**src/rtl/lsu_pkg.sv**
```systemverilog
// Shared definitions for the load/store unit: MemOp encodings, FSM states,
// byte-lane masks and the access legality check.
package lsu_pkg;

    localparam logic [2:0] MEMOP_B  = 3'b000;
    localparam logic [2:0] MEMOP_H  = 3'b001;
    localparam logic [2:0] MEMOP_W  = 3'b010;
    localparam logic [2:0] MEMOP_BU = 3'b100;
    localparam logic [2:0] MEMOP_HU = 3'b101;

    localparam logic [3:0] BE_BYTE = 4'b0001;
    localparam logic [3:0] BE_HALF = 4'b0011;
    localparam logic [3:0] BE_WORD = 4'b1111;

    typedef enum logic [1:0] {
        ST_IDLE   = 2'd0,
        ST_ACCESS = 2'd1,
        ST_RESP   = 2'd2
    } lsu_state_t;

    // 1 when the access may go to the bus: known op, naturally aligned,
    // and no unsigned variant on a store.
    function automatic logic access_ok(input logic is_store, input logic [2:0] op,
                                       input logic [1:0] off);
        logic ok;
        case (op)
            MEMOP_B, MEMOP_BU: ok = 1'b1;
            MEMOP_H, MEMOP_HU: ok = ~off[0];
            MEMOP_W:           ok = (off == 2'b00);
            default:           ok = 1'b0;
        endcase
        if (is_store && op[2])
            ok = 1'b0;
        return ok;
    endfunction

endpackage

```
**src/rtl/lsu_mem_ctrl_if.sv**
```systemverilog
// Data-memory bus between the LSU (master) and the memory (slave).
interface lsu_mem_ctrl_if #(parameter int ADDR_W = 32);
    logic              mem_req;
    logic              mem_we;
    logic [ADDR_W-1:0] mem_addr;
    logic [3:0]        mem_be;
    logic [31:0]       mem_wdata;
    logic              mem_ack;
    logic [31:0]       mem_rdata;

    modport master (
        output mem_req, mem_we, mem_addr, mem_be, mem_wdata,
        input  mem_ack, mem_rdata
    );

    modport slave (
        input  mem_req, mem_we, mem_addr, mem_be, mem_wdata,
        output mem_ack, mem_rdata
    );
endinterface

```
**src/rtl/lsu_align.sv**
```systemverilog
// Combinational lane logic: byte enables, store data replication,
// load lane select with sign/zero extension.
module lsu_align
    import lsu_pkg::*;
(
    input  logic [2:0]  op,
    input  logic [1:0]  off,
    input  logic [31:0] wdata,
    input  logic [31:0] mem_rdata,
    output logic [3:0]  be,
    output logic [31:0] wdata_rep,
    output logic [31:0] rdata_ext
);
    logic [7:0]  byte_sel;
    logic [15:0] half_sel;

    assign byte_sel = mem_rdata[{off, 3'b000} +: 8];
    assign half_sel = off[1] ? mem_rdata[31:16] : mem_rdata[15:0];

    // op[1:0] distinguishes byte/half/word for both signed and unsigned forms
    always_comb begin
        be        = BE_WORD;
        wdata_rep = wdata;
        case (op[1:0])
            2'b00: begin
                be        = BE_BYTE << off;
                wdata_rep = {4{wdata[7:0]}};
            end
            2'b01: begin
                be        = BE_HALF << off;
                wdata_rep = {2{wdata[15:0]}};
            end
            default: ;
        endcase
    end

    always_comb begin
        rdata_ext = mem_rdata;
        case (op)
            MEMOP_B:  rdata_ext = {{24{byte_sel[7]}}, byte_sel};
            MEMOP_BU: rdata_ext = {24'h0, byte_sel};
            MEMOP_H:  rdata_ext = {{16{half_sel[15]}}, half_sel};
            MEMOP_HU: rdata_ext = {16'h0, half_sel};
            default:  ;
        endcase
    end
endmodule

```
**src/rtl/lsu_mem_ctrl.sv**
```systemverilog
// Multi-cycle load/store unit: req/ack data-memory transaction with lane
// steering, extended load return, and error reporting for bad accesses.
module lsu_mem_ctrl
    import lsu_pkg::*;
#(
    parameter int ADDR_W = 32
) (
    input  logic               clk,
    input  logic               rst,
    input  logic               req_valid,
    input  logic               MemWr,
    input  logic [2:0]         MemOp,
    input  logic [ADDR_W-1:0]  addr,
    input  logic [31:0]        wdata,
    output logic               busy,
    output logic               done,
    output logic [31:0]        rdata,
    output logic               err,
    lsu_mem_ctrl_if.master     mem
);
    lsu_state_t        state, state_nxt;
    logic [2:0]        op_q;
    logic [1:0]        off_q;
    logic              we_q;
    logic              req_ok;
    logic              mem_req_q, mem_we_q;
    logic [ADDR_W-1:0] mem_addr_q;
    logic [3:0]        mem_be_q;
    logic [31:0]       mem_wdata_q;
    logic [31:0]       rdata_q;
    logic              err_q;
    logic [2:0]        al_op;
    logic [1:0]        al_off;
    logic [3:0]        al_be;
    logic [31:0]       al_wdata, al_rdata;

    assign req_ok = access_ok(MemWr, MemOp, addr[1:0]);

    // One aligner serves both phases: live request in IDLE, latched op afterwards
    assign al_op  = (state == ST_IDLE) ? MemOp     : op_q;
    assign al_off = (state == ST_IDLE) ? addr[1:0] : off_q;

    lsu_align u_align (
        .op        (al_op),
        .off       (al_off),
        .wdata     (wdata),
        .mem_rdata (mem.mem_rdata),
        .be        (al_be),
        .wdata_rep (al_wdata),
        .rdata_ext (al_rdata)
    );

    always_ff @(posedge clk or posedge rst) begin
        if (rst) state <= ST_IDLE;
        else     state <= state_nxt;
    end

    always_comb begin
        state_nxt = state;
        case (state)
            ST_IDLE:   if (req_valid) state_nxt = req_ok ? ST_ACCESS : ST_RESP;
            ST_ACCESS: if (mem.mem_ack) state_nxt = ST_RESP;
            ST_RESP:   state_nxt = ST_IDLE;
            default:   state_nxt = ST_IDLE;
        endcase
    end

    always_ff @(posedge clk or posedge rst) begin
        if (rst) begin
            op_q        <= '0;
            off_q       <= '0;
            we_q        <= 1'b0;
            mem_req_q   <= 1'b0;
            mem_we_q    <= 1'b0;
            mem_addr_q  <= '0;
            mem_be_q    <= '0;
            mem_wdata_q <= '0;
            rdata_q     <= '0;
            err_q       <= 1'b0;
        end else begin
            case (state)
                ST_IDLE: if (req_valid) begin
                    if (req_ok) begin
                        op_q        <= MemOp;
                        off_q       <= addr[1:0];
                        we_q        <= MemWr;
                        mem_req_q   <= 1'b1;
                        mem_we_q    <= MemWr;
                        mem_addr_q  <= {addr[ADDR_W-1:2], 2'b00};
                        mem_be_q    <= al_be;
                        mem_wdata_q <= al_wdata;
                    end else begin
                        err_q   <= 1'b1;
                        rdata_q <= '0;
                    end
                end
                ST_ACCESS: if (mem.mem_ack) begin
                    mem_req_q <= 1'b0;
                    err_q     <= 1'b0;
                    rdata_q   <= we_q ? 32'h0 : al_rdata;
                end
                default: ;
            endcase
        end
    end

    assign busy          = ((state == ST_IDLE) && req_valid) || (state == ST_ACCESS);
    assign done          = (state == ST_RESP);
    assign rdata         = rdata_q;
    assign err           = err_q;
    assign mem.mem_req   = mem_req_q;
    assign mem.mem_we    = mem_we_q;
    assign mem.mem_addr  = mem_addr_q;
    assign mem.mem_be    = mem_be_q;
    assign mem.mem_wdata = mem_wdata_q;
endmodule

```
**src/flat_wrapper.sv**
```systemverilog
// flat-port wrapper written by rule: the top's interface ports become plain ports
module lsu_mem_ctrl_flat import lsu_pkg::*;
#(
    parameter int ADDR_W = 32
)
  (clk, rst, req_valid, MemWr, MemOp, addr, wdata, busy, done, rdata, err, mem_mem_req, mem_mem_we, mem_mem_addr, mem_mem_be, mem_mem_wdata, mem_mem_ack, mem_mem_rdata);
  lsu_mem_ctrl_if #(.ADDR_W(ADDR_W)) mem_i ();
  input  logic clk;
  input  logic rst;
  input  logic req_valid;
  input  logic MemWr;
  input  logic [2:0] MemOp;
  input  logic [ADDR_W-1:0] addr;
  input  logic [31:0] wdata;
  output logic busy;
  output logic done;
  output logic [31:0] rdata;
  output logic err;
  output wire logic [$bits(mem_i.mem_req)-1:0] mem_mem_req;
  output wire logic [$bits(mem_i.mem_we)-1:0] mem_mem_we;
  output wire logic [$bits(mem_i.mem_addr)-1:0] mem_mem_addr;
  output wire logic [$bits(mem_i.mem_be)-1:0] mem_mem_be;
  output wire logic [$bits(mem_i.mem_wdata)-1:0] mem_mem_wdata;
  input wire logic [$bits(mem_i.mem_ack)-1:0] mem_mem_ack;
  input wire logic [$bits(mem_i.mem_rdata)-1:0] mem_mem_rdata;
  assign mem_mem_req = mem_i.mem_req;
  assign mem_mem_we = mem_i.mem_we;
  assign mem_mem_addr = mem_i.mem_addr;
  assign mem_mem_be = mem_i.mem_be;
  assign mem_mem_wdata = mem_i.mem_wdata;
  assign mem_i.mem_ack = mem_mem_ack;
  assign mem_i.mem_rdata = mem_mem_rdata;
  lsu_mem_ctrl #(.ADDR_W(ADDR_W)) u_core (.clk(clk), .rst(rst), .req_valid(req_valid), .MemWr(MemWr), .MemOp(MemOp), .addr(addr), .wdata(wdata), .busy(busy), .done(done), .rdata(rdata), .err(err), .mem(mem_i));
endmodule
```
**config.mk**
```make
export PLATFORM = ihp-sg13g2
export DESIGN_NAME = lsu_mem_ctrl_flat
export DESIGN_NICKNAME = d
export VERILOG_FILES = /design/src/rtl/lsu_pkg.sv /design/src/rtl/lsu_mem_ctrl_if.sv /design/src/rtl/lsu_align.sv /design/src/rtl/lsu_mem_ctrl.sv /design/src/flat_wrapper.sv
export SDC_FILE = /design/constraint.sdc
export NUM_CORES = 1
export LEC_CHECK = 0
export BUFFER_PORTS_ARGS = -buffer_cell sg13g2_buf_1
export CAP_MARGIN = 20
export CORE_UTILIZATION = 50
export CTS_CLUSTER_DIAMETER = 80
export DETAILED_ROUTE_END_ITERATION = 7
export PLACE_DENSITY = 0.81
export SLEW_MARGIN = 20
export SYNTH_ARGS = -nofsm -noshare
export SYNTH_HDL_FRONTEND = slang
export SYNTH_HIERARCHICAL = 1
export SYNTH_SLANG_ARGS = --single-unit
```
**constraint.sdc**
```tcl
create_clock -name clk -period 3.11 [get_ports clk]
set_input_delay 0.1555 -clock clk [delete_from_list [all_inputs] [get_ports clk]]
set_output_delay 0.1555 -clock clk [all_outputs]
set_load 0.1 [all_outputs]
```
==> results of run 1 <==
==> layout make-up <==
class                           instances  share of cell area, %
Clock inverter                          4                  0.183
Clock buffer                           17                   6.30
Sequential cell                       108                   44.5
Tie cell                                2                  0.122
Inverter                                6                  0.274
Timing Repair Buffer                  260                   15.9
Multi-Input combinational cell        306                   32.8
==> kinds of logic after synthesis <==
group / count (synthesis) / synth area share [%]
AND/OR/NAND/NOR: 108 / 9.60
flip-flops: 108 / 54.4
other: 1 / 0.0746
multiplexers: 96 / 18.3
buffers and inverters: 48 / 5.46
AO/OA/AOI/OAI: 102 / 12.2
==> worst max path at each step <==
stage	startpoint	endpoint	slack, ps	cells after the start
after floorplan	rst	u_core/err	890	1
after global placement	u_core/state[0]	u_core/rdata[18]	1370	10
after detailed placement	u_core/state[0]	u_core/rdata[18]	1290	10
after CTS	u_core/state[0]	u_core/rdata[25]	1280	10
after global routing	u_core/state[0]	u_core/rdata[25]	1140	10
final	u_core/state[0]	u_core/rdata[17]	1250	10
==> metrics by stage <==
step                      std cells  setup slack (ps)
final                           703              1250
after global routing            703              1140
after CTS                       703              1280
after detailed placement        682              1290
after global placement          682              1370
after floorplan                 464               891
==> power groups by stage <==
stage | clock, mW | combinational (mW) | sequential (mW)
2_1_floorplan | 0 | 0.693 | 4.13
3_3_place_gp | 0 | 2.55 | 2.66
3_5_place_dp | 0 | 2.57 | 2.68
4_1_cts | 1.18 | 2.59 | 2.66
5_1_grt | 1.23 | 2.69 | 2.69
6_report | 1.16 | 2.58 | 2.66
==> layer usage <==
metal | global-route usage (%) | wire, um
Metal5 | 0 | 0
Metal3 | 15.9 | 10400
Metal2 | 24.7 | 11100
Metal4 | 0 | 429
==> critical path: cells and delay by family, from the launching register on <==
family / cells / cell delay (ps)
multiplexers: 2 / 470
AO/OA/AOI/OAI: 2 / 240
buffers and inverters: 2 / 280
flip-flops: 1 / 220
AND/OR/NAND/NOR: 4 / 550
==> cells in the final DEF, fill, tap and decap left out <==
cell	synthesis	routed
sg13g2_a21o_1	64	64
sg13g2_a21oi_1	9	9
sg13g2_a221oi_1	1	1
sg13g2_a22oi_1	14	14
sg13g2_and2_1	34	34
sg13g2_buf_1	22	260
sg13g2_buf_16	0	16
sg13g2_buf_8	9	1
sg13g2_dfrbpq_1	108	108
sg13g2_inv_1	6	10
sg13g2_mux2_1	94	94
sg13g2_mux4_1	2	2
sg13g2_nand2_1	34	34
sg13g2_nand2b_1	1	1
sg13g2_nand3_1	2	2
sg13g2_nand3b_1	2	2
sg13g2_nand4_1	2	2
sg13g2_nor2_1	5	5
sg13g2_nor2_2	1	1
sg13g2_nor2b_1	19	19
sg13g2_nor2b_2	3	3
sg13g2_nor3_1	1	1
sg13g2_nor4_1	1	1
sg13g2_o21ai_1	14	14
sg13g2_or2_1	3	3
sg13g2_tielo	1	2
==> sequential cells by signal, summed over array words and instances (netlist names) <==
register	cells
u_core/mem.mem_be	4
u_core/off_q	2
u_core/rdata	32
u_core/mem.mem_wdata	32
u_core/op_q	3
u_core/mem.mem_req	1
u_core/mem.mem_we	1
u_core/err	1
u_core/mem.mem_addr	30
u_core/state	2
==> tab_implementation.tex, run 1 <==
\begin{tabular}{lr}
\hline
Metric & Value \\
\hline
\multicolumn{2}{l}{\textbf{Run}} \\
Number of maximum-capacitance constraint violations & 0 \\
\multicolumn{2}{l}{\textbf{Timing}} \\
Number of max-fanout violations in the final report & 1 \\
Maximum achievable frequency & around 0.54 GHz \\
Number of endpoints failing setup at the final stage & 0 \\
Min Tclk post-route & between 1500 and 2000 ps \\
Setup repair after global routing missed its margin & false \\
Worst hold slack & about 46 ps \\
Part of the cycle the worst path needs & about three fifths \\
Rel. slew slack & approximately four fifths \\
Fin. max-slew vios & 0 \\
Final worst clock skew & around 13 ps \\
Transition time of the tightest slew-check pin & 474 ps \\
Final total negative setup slack & 0 ps \\
Final Hold Vio Count & 0 \\
\multicolumn{2}{l}{\textbf{Place}} \\
Post-placement cell area & $\sim$11,000 um\^{}2 \\
Routability Congestion & slightly below 0.6 \\
Dpl hpwl & between 15,000 and 20,000 um \\
IO Port Bufs & roughly 210 \\
\multicolumn{2}{l}{\textbf{Pwr}} \\
Power density relative to cell area & between 500 and 600 nW/um\^{}2 \\
Combinational group share of total power & 40.3\% \\
Total chip power & 6.39 mW \\
Register share of total power & about two fifths \\
Clock network fraction of design power & around 18\% \\
Leakage power & between 500 and 600 nW \\
Switching Share & approximately two fifths \\
Worst IR Drop VDD & roughly 4.2 mV \\
Switching pwr & 2.55 mW \\
Cell Int Power & between 3 and 4 mW \\
\multicolumn{2}{l}{\textbf{Clock network}} \\
Number of buffers inserted for hold repair after clock tree synthesis & 0 \\
Post-CTS setup buffer count & 0 \\
Number of CTS-inserted buffers & 17 \\
CTS clk-pin slew, worst paths & about 30 ps \\
CTS tree & done \\
CTS H-tree depth & 4 \\
Number of gates resized after cts & 0 \\
Clock root cell & sg13g2\_buf\_8 \\
Clock latency reported for the late side of the worst-skew pair & about 300 ps \\
Bufs on Longest Clock Path & 2 \\
Clk sink count & around 110 \\
\multicolumn{2}{l}{\textbf{Layout}} \\
Layout cell share with drive strength beyond 1 & between 2 and 3\% \\
Total area of sequential cells & 5290 um\^{}2 \\
Fill cells & around 900 \\
Post-route standard cell area excluding fillers & between 10,000 and 15,000 um\^{}2 \\
Final-stage net count & between 800 and 900 \\
P\&R area growth vs syn & 22.3\% \\
Post-layout util & 62.8\% \\
ANT cells & 0 \\
Total area of multi-input combinational cells & 3900 um\^{}2 \\
\multicolumn{2}{l}{\textbf{Outcome}} \\
Violations in the final reports & fanout limit \\
Outcome & complete, but fails checks \\
\multicolumn{2}{l}{\textbf{Detailed routing}} \\
Drt via density & 6.02 \\
Number of remaining DRC errors & 0 \\
DR pass1 iterations & 4 \\
Wire length per cell after detailed routing & 31.2 um \\
Number of nets with antenna violations after detailed routing & 0 \\
Total Wirelength & 22,000 um \\
Vias after detailed routing & 4,235 \\
Initial drt markers & roughly 240 \\
\multicolumn{2}{l}{\textbf{Min path}} \\
Hold Path Sink & u\_core/mem.mem\_addr[30] \\
Hold Path Stages & 2 \\
Start point of the worst hold path & addr[30] \\
Worst min-delay path class & primary input to flop \\
\multicolumn{2}{l}{\textbf{Global route}} \\
Vias in the first global route & $\sim$4,700 \\
Antenna violations before repair & 0 \\
First-pass GRT wire length & roughly 34,000 um \\
GRT Util Overall & around a tenth \\
Leftover overflow at the end of global routing & 0 \\
Pin count of the biggest net entering global routing & 17 \\
\multicolumn{2}{l}{\textbf{Worst setup path}} \\
Critical Setup Path Class & flop to flop \\
Source of the worst register-to-register timing path & u\_core/state[0] \\
CP max FO & 8 \\
Data arrival time at the worst-slack endpoint & about 2000 ps \\
WP data required & around 3300 ps \\
Number of cells on the worst reg-to-reg path & 10 \\
CP max-delay cell & sg13g2\_mux2\_1 \\
Delay contributed by the slowest stage of the critical path & a little under 300 ps \\
Worst setup SP type & flop \\
Worst Setup End Kind & flop \\
Ordered cell list for the critical path & nor2\_2, mux2\_1, nor2\_1, mux4\_1, and2\_1, buf\_1, buf\_1, a21o\_1, and2\_1, a21o\_1 \\
Minimum setup slack among reg-to-reg paths & 1250 ps \\
End of the worst register-to-register path & u\_core/rdata[17] \\
\multicolumn{2}{l}{\textbf{Die}} \\
Die Y & 175 um \\
Initial core utilization & approximately half \\
Die ar. & between 30,000 and 40,000 um\^{}2 \\
Placement Rows & 36 \\
Die outline width & 175 um \\
Core Box Area & $\sim$19,000 um\^{}2 \\
Number of tap cells inserted & 0 \\
I/O pins & between 200 and 250 \\
\multicolumn{2}{l}{\textbf{Logic synthesis}} \\
Cell area after synthesis & between 9000 and 10,000 um\^{}2 \\
Number of warnings reported in the yosys synthesis log & 5 \\
Dominant synthesized flop cell & sg13g2\_dfrbpq\_1 \\
Post-synthesis area per instance & about 21 um\^{}2 \\
Cell taking the most area after synthesis & sg13g2\_dfrbpq\_1 \\
Largest cells by area after synthesis & sg13g2\_dfrbpq\_1, sg13g2\_mux2\_1, sg13g2\_a21o\_1 \\
Sequential-to-total area share from yosys stat & roughly 54\% \\
Most instantiated cells after synthesis & sg13g2\_dfrbpq\_1, sg13g2\_mux2\_1, sg13g2\_a21o\_1, sg13g2\_and2\_1, sg13g2\_nand2\_1 \\
Count of distinct cell types in the synthesized netlist & 27 \\
Count leader, synth & sg13g2\_dfrbpq\_1 \\
Seq cells post-synth & 108 \\
Number of instances in the synthesized netlist & 463 \\
Area share of the largest cell type after synthesis & 54.4\% \\
\hline
\end{tabular}
(Power assumes the default switching activity.)
==> inputs of run 2 (changes only) <==
clock period = 1.9 ns   (was 3.11 ns; I/O delays follow)
==> run 2 against run 1 <==
The run still ends with fanout limit unresolved. Global-route usage is 0.38 points higher. Cell area is 4.4% higher. Sequential share of layout area is 1.9 points lower.
==> tab_implementation.tex, run 2 (synthesized netlist as in run 1, its figures left out) <==
\begin{tabular}{lr}
\hline
Metric & Value \\
\hline
\multicolumn{2}{l}{\textbf{Outcome}} \\
Outcome & complete, but fails checks \\
Violations in the final reports & fanout limit \\
\multicolumn{2}{l}{\textbf{Min path}} \\
Worst min-delay path class & primary input to flop \\
Hold Path Stages & 2 \\
Start point of the worst hold path & MemWr \\
\multicolumn{2}{l}{\textbf{Die}} \\
Number of tap cells inserted & 0 \\
Die ar. & 30,500 um\^{}2 \\
I/O pins & between 200 and 250 \\
Initial core utilization & 51.4\% \\
Die Y & between 150 and 200 um \\
Placement Rows & 36 \\
Core Box Area & between 15,000 and 20,000 um\^{}2 \\
Die outline width & between 150 and 200 um \\
\multicolumn{2}{l}{\textbf{Timing}} \\
Setup repair after global routing missed its margin & false \\
Part of the cycle the worst path needs & around nine tenths \\
Final Hold Vio Count & 0 \\
Min Tclk post-route & 1700 ps \\
Number of endpoints failing setup at the final stage & 0 \\
Maximum achievable frequency & around 0.59 GHz \\
Final total negative setup slack & 0 ps \\
Fin. max-slew vios & 0 \\
Final worst clock skew & between 10 and 15 ps \\
Number of max-fanout violations in the final report & 1 \\
Rel. slew slack & between 80\% and 90\% \\
Transition time of the tightest slew-check pin & 461 ps \\
\multicolumn{2}{l}{\textbf{Global route}} \\
Most heavily used metal layer in global routing & Metal2 \\
Antenna violations before repair & 0 \\
GRT Util Overall & a little over 10\% \\
First-pass GRT wire length & $\sim$36,000 um \\
Pin count of the biggest net entering global routing & 17 \\
Vias in the first global route & about 4,800 \\
Metal2 layer usage reported by global route & approximately a quarter \\
Metal3 Use GR & roughly 16\% \\
Metal4 Track Usage GR & 0\% \\
Leftover overflow at the end of global routing & 0 \\
\multicolumn{2}{l}{\textbf{Place}} \\
IO Port Bufs & a little over 200 \\
Routability Congestion & between 0.5 and 0.6 \\
Dpl hpwl & $\sim$18,000 um \\
Post-placement cell area & between 10,000 and 15,000 um\^{}2 \\
\multicolumn{2}{l}{\textbf{Layout}} \\
Final-stage net count & between 800 and 900 \\
Most common cell after layout, fill and taps aside & sg13g2\_buf\_1 \\
ANT cells & 0 \\
Post-route standard cell area excluding fillers & around 12,000 um\^{}2 \\
Most used cells in the layout excluding fill and tap cells & sg13g2\_buf\_1, sg13g2\_dfrbpq\_1, sg13g2\_mux2\_1 \\
P\&R area growth vs syn & 27.6\% \\
Layout cell share with drive strength beyond 1 & 3.80\% \\
Total area of sequential cells & about 5300 um\^{}2 \\
Fill cells & $\sim$870 \\
Total area of multi-input combinational cells & 3900 um\^{}2 \\
\multicolumn{2}{l}{\textbf{Detailed routing}} \\
Drt via density & roughly 6.0 \\
Number of remaining DRC errors & 0 \\
Vias after detailed routing & around 4,400 \\
DR pass1 iterations & 5 \\
Number of nets with antenna violations after detailed routing & 0 \\
Wire length per cell after detailed routing & 31.6 um \\
Initial drt markers & 238 \\
Detailed-routed wire length on Metal3 & about 11,000 um \\
Total Wirelength & around 23,000 um \\
Metal2 Wirelength & 12,200 um \\
Wire length on Metal4 & roughly 450 um \\
\multicolumn{2}{l}{\textbf{Worst setup path}} \\
Critical Setup Path Class & flop to flop \\
WP data required & 2080 ps \\
CP max-delay cell & sg13g2\_mux2\_1 \\
Source of the worst register-to-register timing path & u\_core/state[0] \\
Worst Setup End Kind & flop \\
Family with the most delay on the worst path & simple AND/OR/NAND/NOR gates \\
Worst setup SP type & flop \\
Data arrival time at the worst-slack endpoint & between 1500 and 2000 ps \\
Number of cells on the worst reg-to-reg path & 9 \\
Ordered cell list for the critical path & nor2\_2, mux2\_1, nor2\_1, mux4\_1, and2\_1, buf\_1, a21o\_1, and2\_1, a21o\_1 \\
Delay contributed by the slowest stage of the critical path & between 200 and 300 ps \\
CP max FO & 7 \\
Number of buffer and inverter stages on the critical path & 1 \\
Worst setup startpoint & u\_core/state[0] \\
Critical Path Stages & 9 \\
\multicolumn{2}{l}{\textbf{Clock network}} \\
Clock root cell & sg13g2\_buf\_8 \\
Number of gates resized after cts & 0 \\
Post-CTS setup buffer count & 0 \\
CTS tree & done \\
CTS H-tree depth & 4 \\
Number of CTS-inserted buffers & 17 \\
Clk sink count & between 100 and 150 \\
Number of buffers inserted for hold repair after clock tree synthesis & 30 \\
Bufs on Longest Clock Path & 2 \\
Clock latency reported for the late side of the worst-skew pair & around 300 ps \\
CTS clk-pin slew, worst paths & around 30 ps \\
\multicolumn{2}{l}{\textbf{Pwr}} \\
Leakage power & roughly 510 nW \\
Worst IR Drop VDD & just over 7 mV \\
Total chip power & approximately 11 mW \\
Power density relative to cell area & $\sim$850 nW/um\^{}2 \\
\multicolumn{2}{l}{\textbf{Run}} \\
Number of maximum-capacitance constraint violations & 0 \\
\hline
\end{tabular}
[run 2: routing by layer]
layer	vias to the layer above	part of all wire [%]
Metal4	4	2.0
Metal5	-	0.20
Metal1	2242	-
Metal2	2099	52
Metal3	86	45
[run 2: layout make-up]
cell class                 count  area share [%]
clock buffer                  17            6.03
tie                            2           0.117
clock inverter                 4           0.175
sequential                   108            42.6
multi-input combinational    306            31.4
inverter                       6           0.277
timing repair buffer         293            19.4
[run 2: report_power, final]
group	internal (mW)	switching, mW
registers	4.09	0.259
clock network	1.27	0.632
logic	0.973	3.31
[run 2: path summary, 6_finish.rpt]
check                                     endpoint  slack (ps)
setup / recovery                  u_core/rdata[22]         200
hold / removal                   u_core/mem.mem_we          10
setup reg to reg                  u_core/rdata[22]         200
hold reg to reg                         u_core/err         300
max in group asynchronous  u_core/mem.mem_addr[30]        1230
min in group asynchronous  u_core/mem.mem_addr[20]          60
[run 2: stage by stage]
step           cells  worst slack, ps  utilization [%]  hold WS [ps]
2_1_floorplan    464              432                -           224
3_3_place_gp     685              287             58.9           276
3_5_place_dp     685              243             58.9           288
4_1_cts          736              207             65.6          7.18
5_1_grt          736             39.0             65.6         0.950
6_report         736              195             65.6          14.8
[run 2: worst reg2reg max path, delay by kind of cell (launching register included)]
family / cells / stage delay, ps
compound gates: 2 / 230
buf+inv: 1 / 160
simple gates: 4 / 550
flops: 1 / 210
mux: 2 / 440
==> inputs of run 3 (changes only) <==
CORE_UTILIZATION = 31   (was 50)
PLACE_DENSITY = 0.55   (was 0.81)
==> run 3 against run 2 <==
The flow still finishes with violations (fanout limit). Power about the same. Cell area is 0.25% higher. Cell count unchanged. Sequential power about the same. Register-to-register slack hardly changed.
==> tab_implementation.tex, run 3 (synthesized netlist as in run 1, its figures left out) <==
\begin{tabular}{lr}
\hline
Metric & Value \\
\hline
\multicolumn{2}{l}{\textbf{Die}} \\
Die ar. & $\sim$45,000 um\^{}2 \\
Core Box Area & between 30,000 and 40,000 um\^{}2 \\
Number of tap cells inserted & 0 \\
Die Y & $\sim$210 um \\
I/O pins & between 200 and 250 \\
Initial core utilization & between 30\% and 40\% \\
Placement Rows & 46 \\
Die outline width & $\sim$210 um \\
\multicolumn{2}{l}{\textbf{Outcome}} \\
Outcome & complete, but fails checks \\
Violations in the final reports & fanout limit \\
\multicolumn{2}{l}{\textbf{Timing}} \\
Final Hold Vio Count & 0 \\
Min Tclk post-route & around 1700 ps \\
Final total negative setup slack & 0 ps \\
Transition time of the tightest slew-check pin & 469 ps \\
Final worst clock skew & around 5.9 ps \\
Maximum achievable frequency & 0.582 GHz \\
Rel. slew slack & between 80\% and 90\% \\
Number of endpoints failing setup at the final stage & 0 \\
Setup repair after global routing missed its margin & false \\
Fin. max-slew vios & 0 \\
Part of the cycle the worst path needs & 90.4\% \\
Number of max-fanout violations in the final report & 1 \\
\multicolumn{2}{l}{\textbf{Global route}} \\
Vias in the first global route & $\sim$4,800 \\
Leftover overflow at the end of global routing & 0 \\
Antenna violations before repair & 0 \\
Pin count of the biggest net entering global routing & 17 \\
GRT Util Overall & 7.00\% \\
First-pass GRT wire length & roughly 35,000 um \\
\multicolumn{2}{l}{\textbf{Pwr}} \\
Cell Int Power & $\sim$6.3 mW \\
Power density relative to cell area & roughly 840 nW/um\^{}2 \\
Clock network fraction of design power & between 10\% and 20\% \\
Switching Share & between 30\% and 40\% \\
Combinational group share of total power & between 40\% and 50\% \\
Worst IR Drop VDD & 8.01 mV \\
Leakage power & approximately 1200 nW \\
Register share of total power & between 40\% and 50\% \\
Total chip power & approximately 11 mW \\
Switching pwr & $\sim$4.2 mW \\
\multicolumn{2}{l}{\textbf{Min path}} \\
Start point of the worst hold path & MemOp[1] \\
Hold Path Stages & 2 \\
Worst min-delay path class & primary input to flop \\
Hold Path Sink & u\_core/op\_q[1] \\
\multicolumn{2}{l}{\textbf{Worst setup path}} \\
End of the worst register-to-register path & u\_core/rdata[19] \\
Number of cells on the worst reg-to-reg path & 9 \\
Source of the worst register-to-register timing path & u\_core/state[0] \\
Minimum setup slack among reg-to-reg paths & around 180 ps \\
Worst Setup End Kind & flop \\
WP data required & between 2000 and 2500 ps \\
Data arrival time at the worst-slack endpoint & 1900 ps \\
CP max FO & 8 \\
Worst setup SP type & flop \\
Critical Setup Path Class & flop to flop \\
\multicolumn{2}{l}{\textbf{Layout}} \\
Most used cells in the layout excluding fill and tap cells & sg13g2\_buf\_1, sg13g2\_dfrbpq\_1, sg13g2\_mux2\_1 \\
P\&R area growth vs syn & 28.0\% \\
Most common cell after layout, fill and taps aside & sg13g2\_buf\_1 \\
Final-stage net count & 838 \\
ANT cells & 0 \\
Post-layout util & between 40 and 50\% \\
Final non-filler cell total & roughly 740 \\
Post-route standard cell area excluding fillers & between 10,000 and 15,000 um\^{}2 \\
Layout cell share with drive strength beyond 1 & under 10\% \\
Fill cells & approximately 1,900 \\
\multicolumn{2}{l}{\textbf{Clock network}} \\
CTS H-tree depth & 4 \\
CTS clk-pin slew, worst paths & about 30 ps \\
Bufs on Longest Clock Path & 2 \\
Post-CTS setup buffer count & 0 \\
Clock latency reported for the late side of the worst-skew pair & 300 ps \\
Number of buffers inserted for hold repair after clock tree synthesis & 31 \\
Number of gates resized after cts & 0 \\
Number of CTS-inserted buffers & 17 \\
Clock root cell & sg13g2\_buf\_8 \\
CTS tree & done \\
Clk sink count & approximately 110 \\
\multicolumn{2}{l}{\textbf{Detailed routing}} \\
Initial drt markers & 126 \\
Vias after detailed routing & 4,264 \\
Number of remaining DRC errors & 0 \\
DR pass1 iterations & 4 \\
Metal2 Wirelength & 12,200 um \\
Wire length per cell after detailed routing & roughly 32 um \\
Detailed-routed wire length on Metal3 & approximately 11,000 um \\
Number of nets with antenna violations after detailed routing & 0 \\
Wire length on Metal4 & $\sim$110 um \\
Drt via density & approximately 5.8 \\
Total Wirelength & $\sim$24,000 um \\
\multicolumn{2}{l}{\textbf{Place}} \\
IO Port Bufs & a little over 200 \\
Post-placement cell area & 11,200 um\^{}2 \\
Routability Congestion & 0.574 \\
Placed instance count & 684 \\
Dpl hpwl & 19,500 um \\
\multicolumn{2}{l}{\textbf{Run}} \\
Number of maximum-capacitance constraint violations & 0 \\
\hline
\end{tabular}
## run 3: changes by cell type in the layout (fill, tap and decap cells not counted)
cell / previous run / this run
sg13g2_dlygate4sd3_1: 30 / 31
sg13g2_buf_8: 1 / 2
sg13g2_buf_4: 0 / 1
sg13g2_buf_1: 257 / 255
sg13g2_buf_2: 6 / 5
## run 3: area by class of cell
type | count | area, um^2 | area share (%)
sequential | 108 | 5290 | 42.5
multi-input combinational | 306 | 3900 | 31.3
timing repair buffer | 293 | 2440 | 19.6
clock buffer | 17 | 749 | 6.02
inverter | 6 | 34.5 | 0.277
clock inverter | 4 | 21.8 | 0.175
tie | 2 | 14.5 | 0.117
## run 3: per-layer routing
layer | part of all wire (%) | global-route usage [%]
Metal4 | 0.45 | 0
Metal5 | 0.16 | 0
Metal3 | 48 | 11.9
Metal2 | 52 | 16.5
## run 3: worst max-delay path by stage
stage	start	to	slack [ps]
global placement	u_core/state[0]	u_core/rdata[21]	260
finish	u_core/state[0]	u_core/rdata[19]	180
global route	u_core/state[0]	u_core/rdata[11]	40
detailed placement	u_core/state[0]	u_core/rdata[19]	180
floorplan	u_core/state[0]	u_core/rdata[30]	430
CTS	u_core/state[0]	u_core/rdata[19]	180
## run 3: through the flow
stage | hold slack (ps) | worst slack [ps]
after floorplan | 224 | 432
after global placement | 281 | 261
after detailed placement | 285 | 178
after CTS | 7.28 | 180
after global routing | 15.0 | 36.9
final | 28.9 | 182
## run 3: worst max-delay path, stage by stage, from the launching register on
cell and delay [ps]:
sg13g2_dfrbpq_1 220, sg13g2_nor2_2 180, sg13g2_mux2_1 280, sg13g2_nor2_1 150
sg13g2_mux4_1 170, sg13g2_and2_1 150, sg13g2_buf_1 160, sg13g2_a21o_1 130
sg13g2_and2_1 70, sg13g2_a21o_1 100
## run 3: power by group through the flow
stage | Clock [mW] | Combinational [mW] | Sequential (mW)
finish | 1.91 | 4.27 | 4.34
global route | 2.04 | 4.46 | 4.40
CTS | 1.96 | 4.30 | 4.35
detailed placement | 0 | 4.25 | 4.38
global placement | 0 | 4.24 | 4.36
floorplan | 0 | 1.13 | 6.75
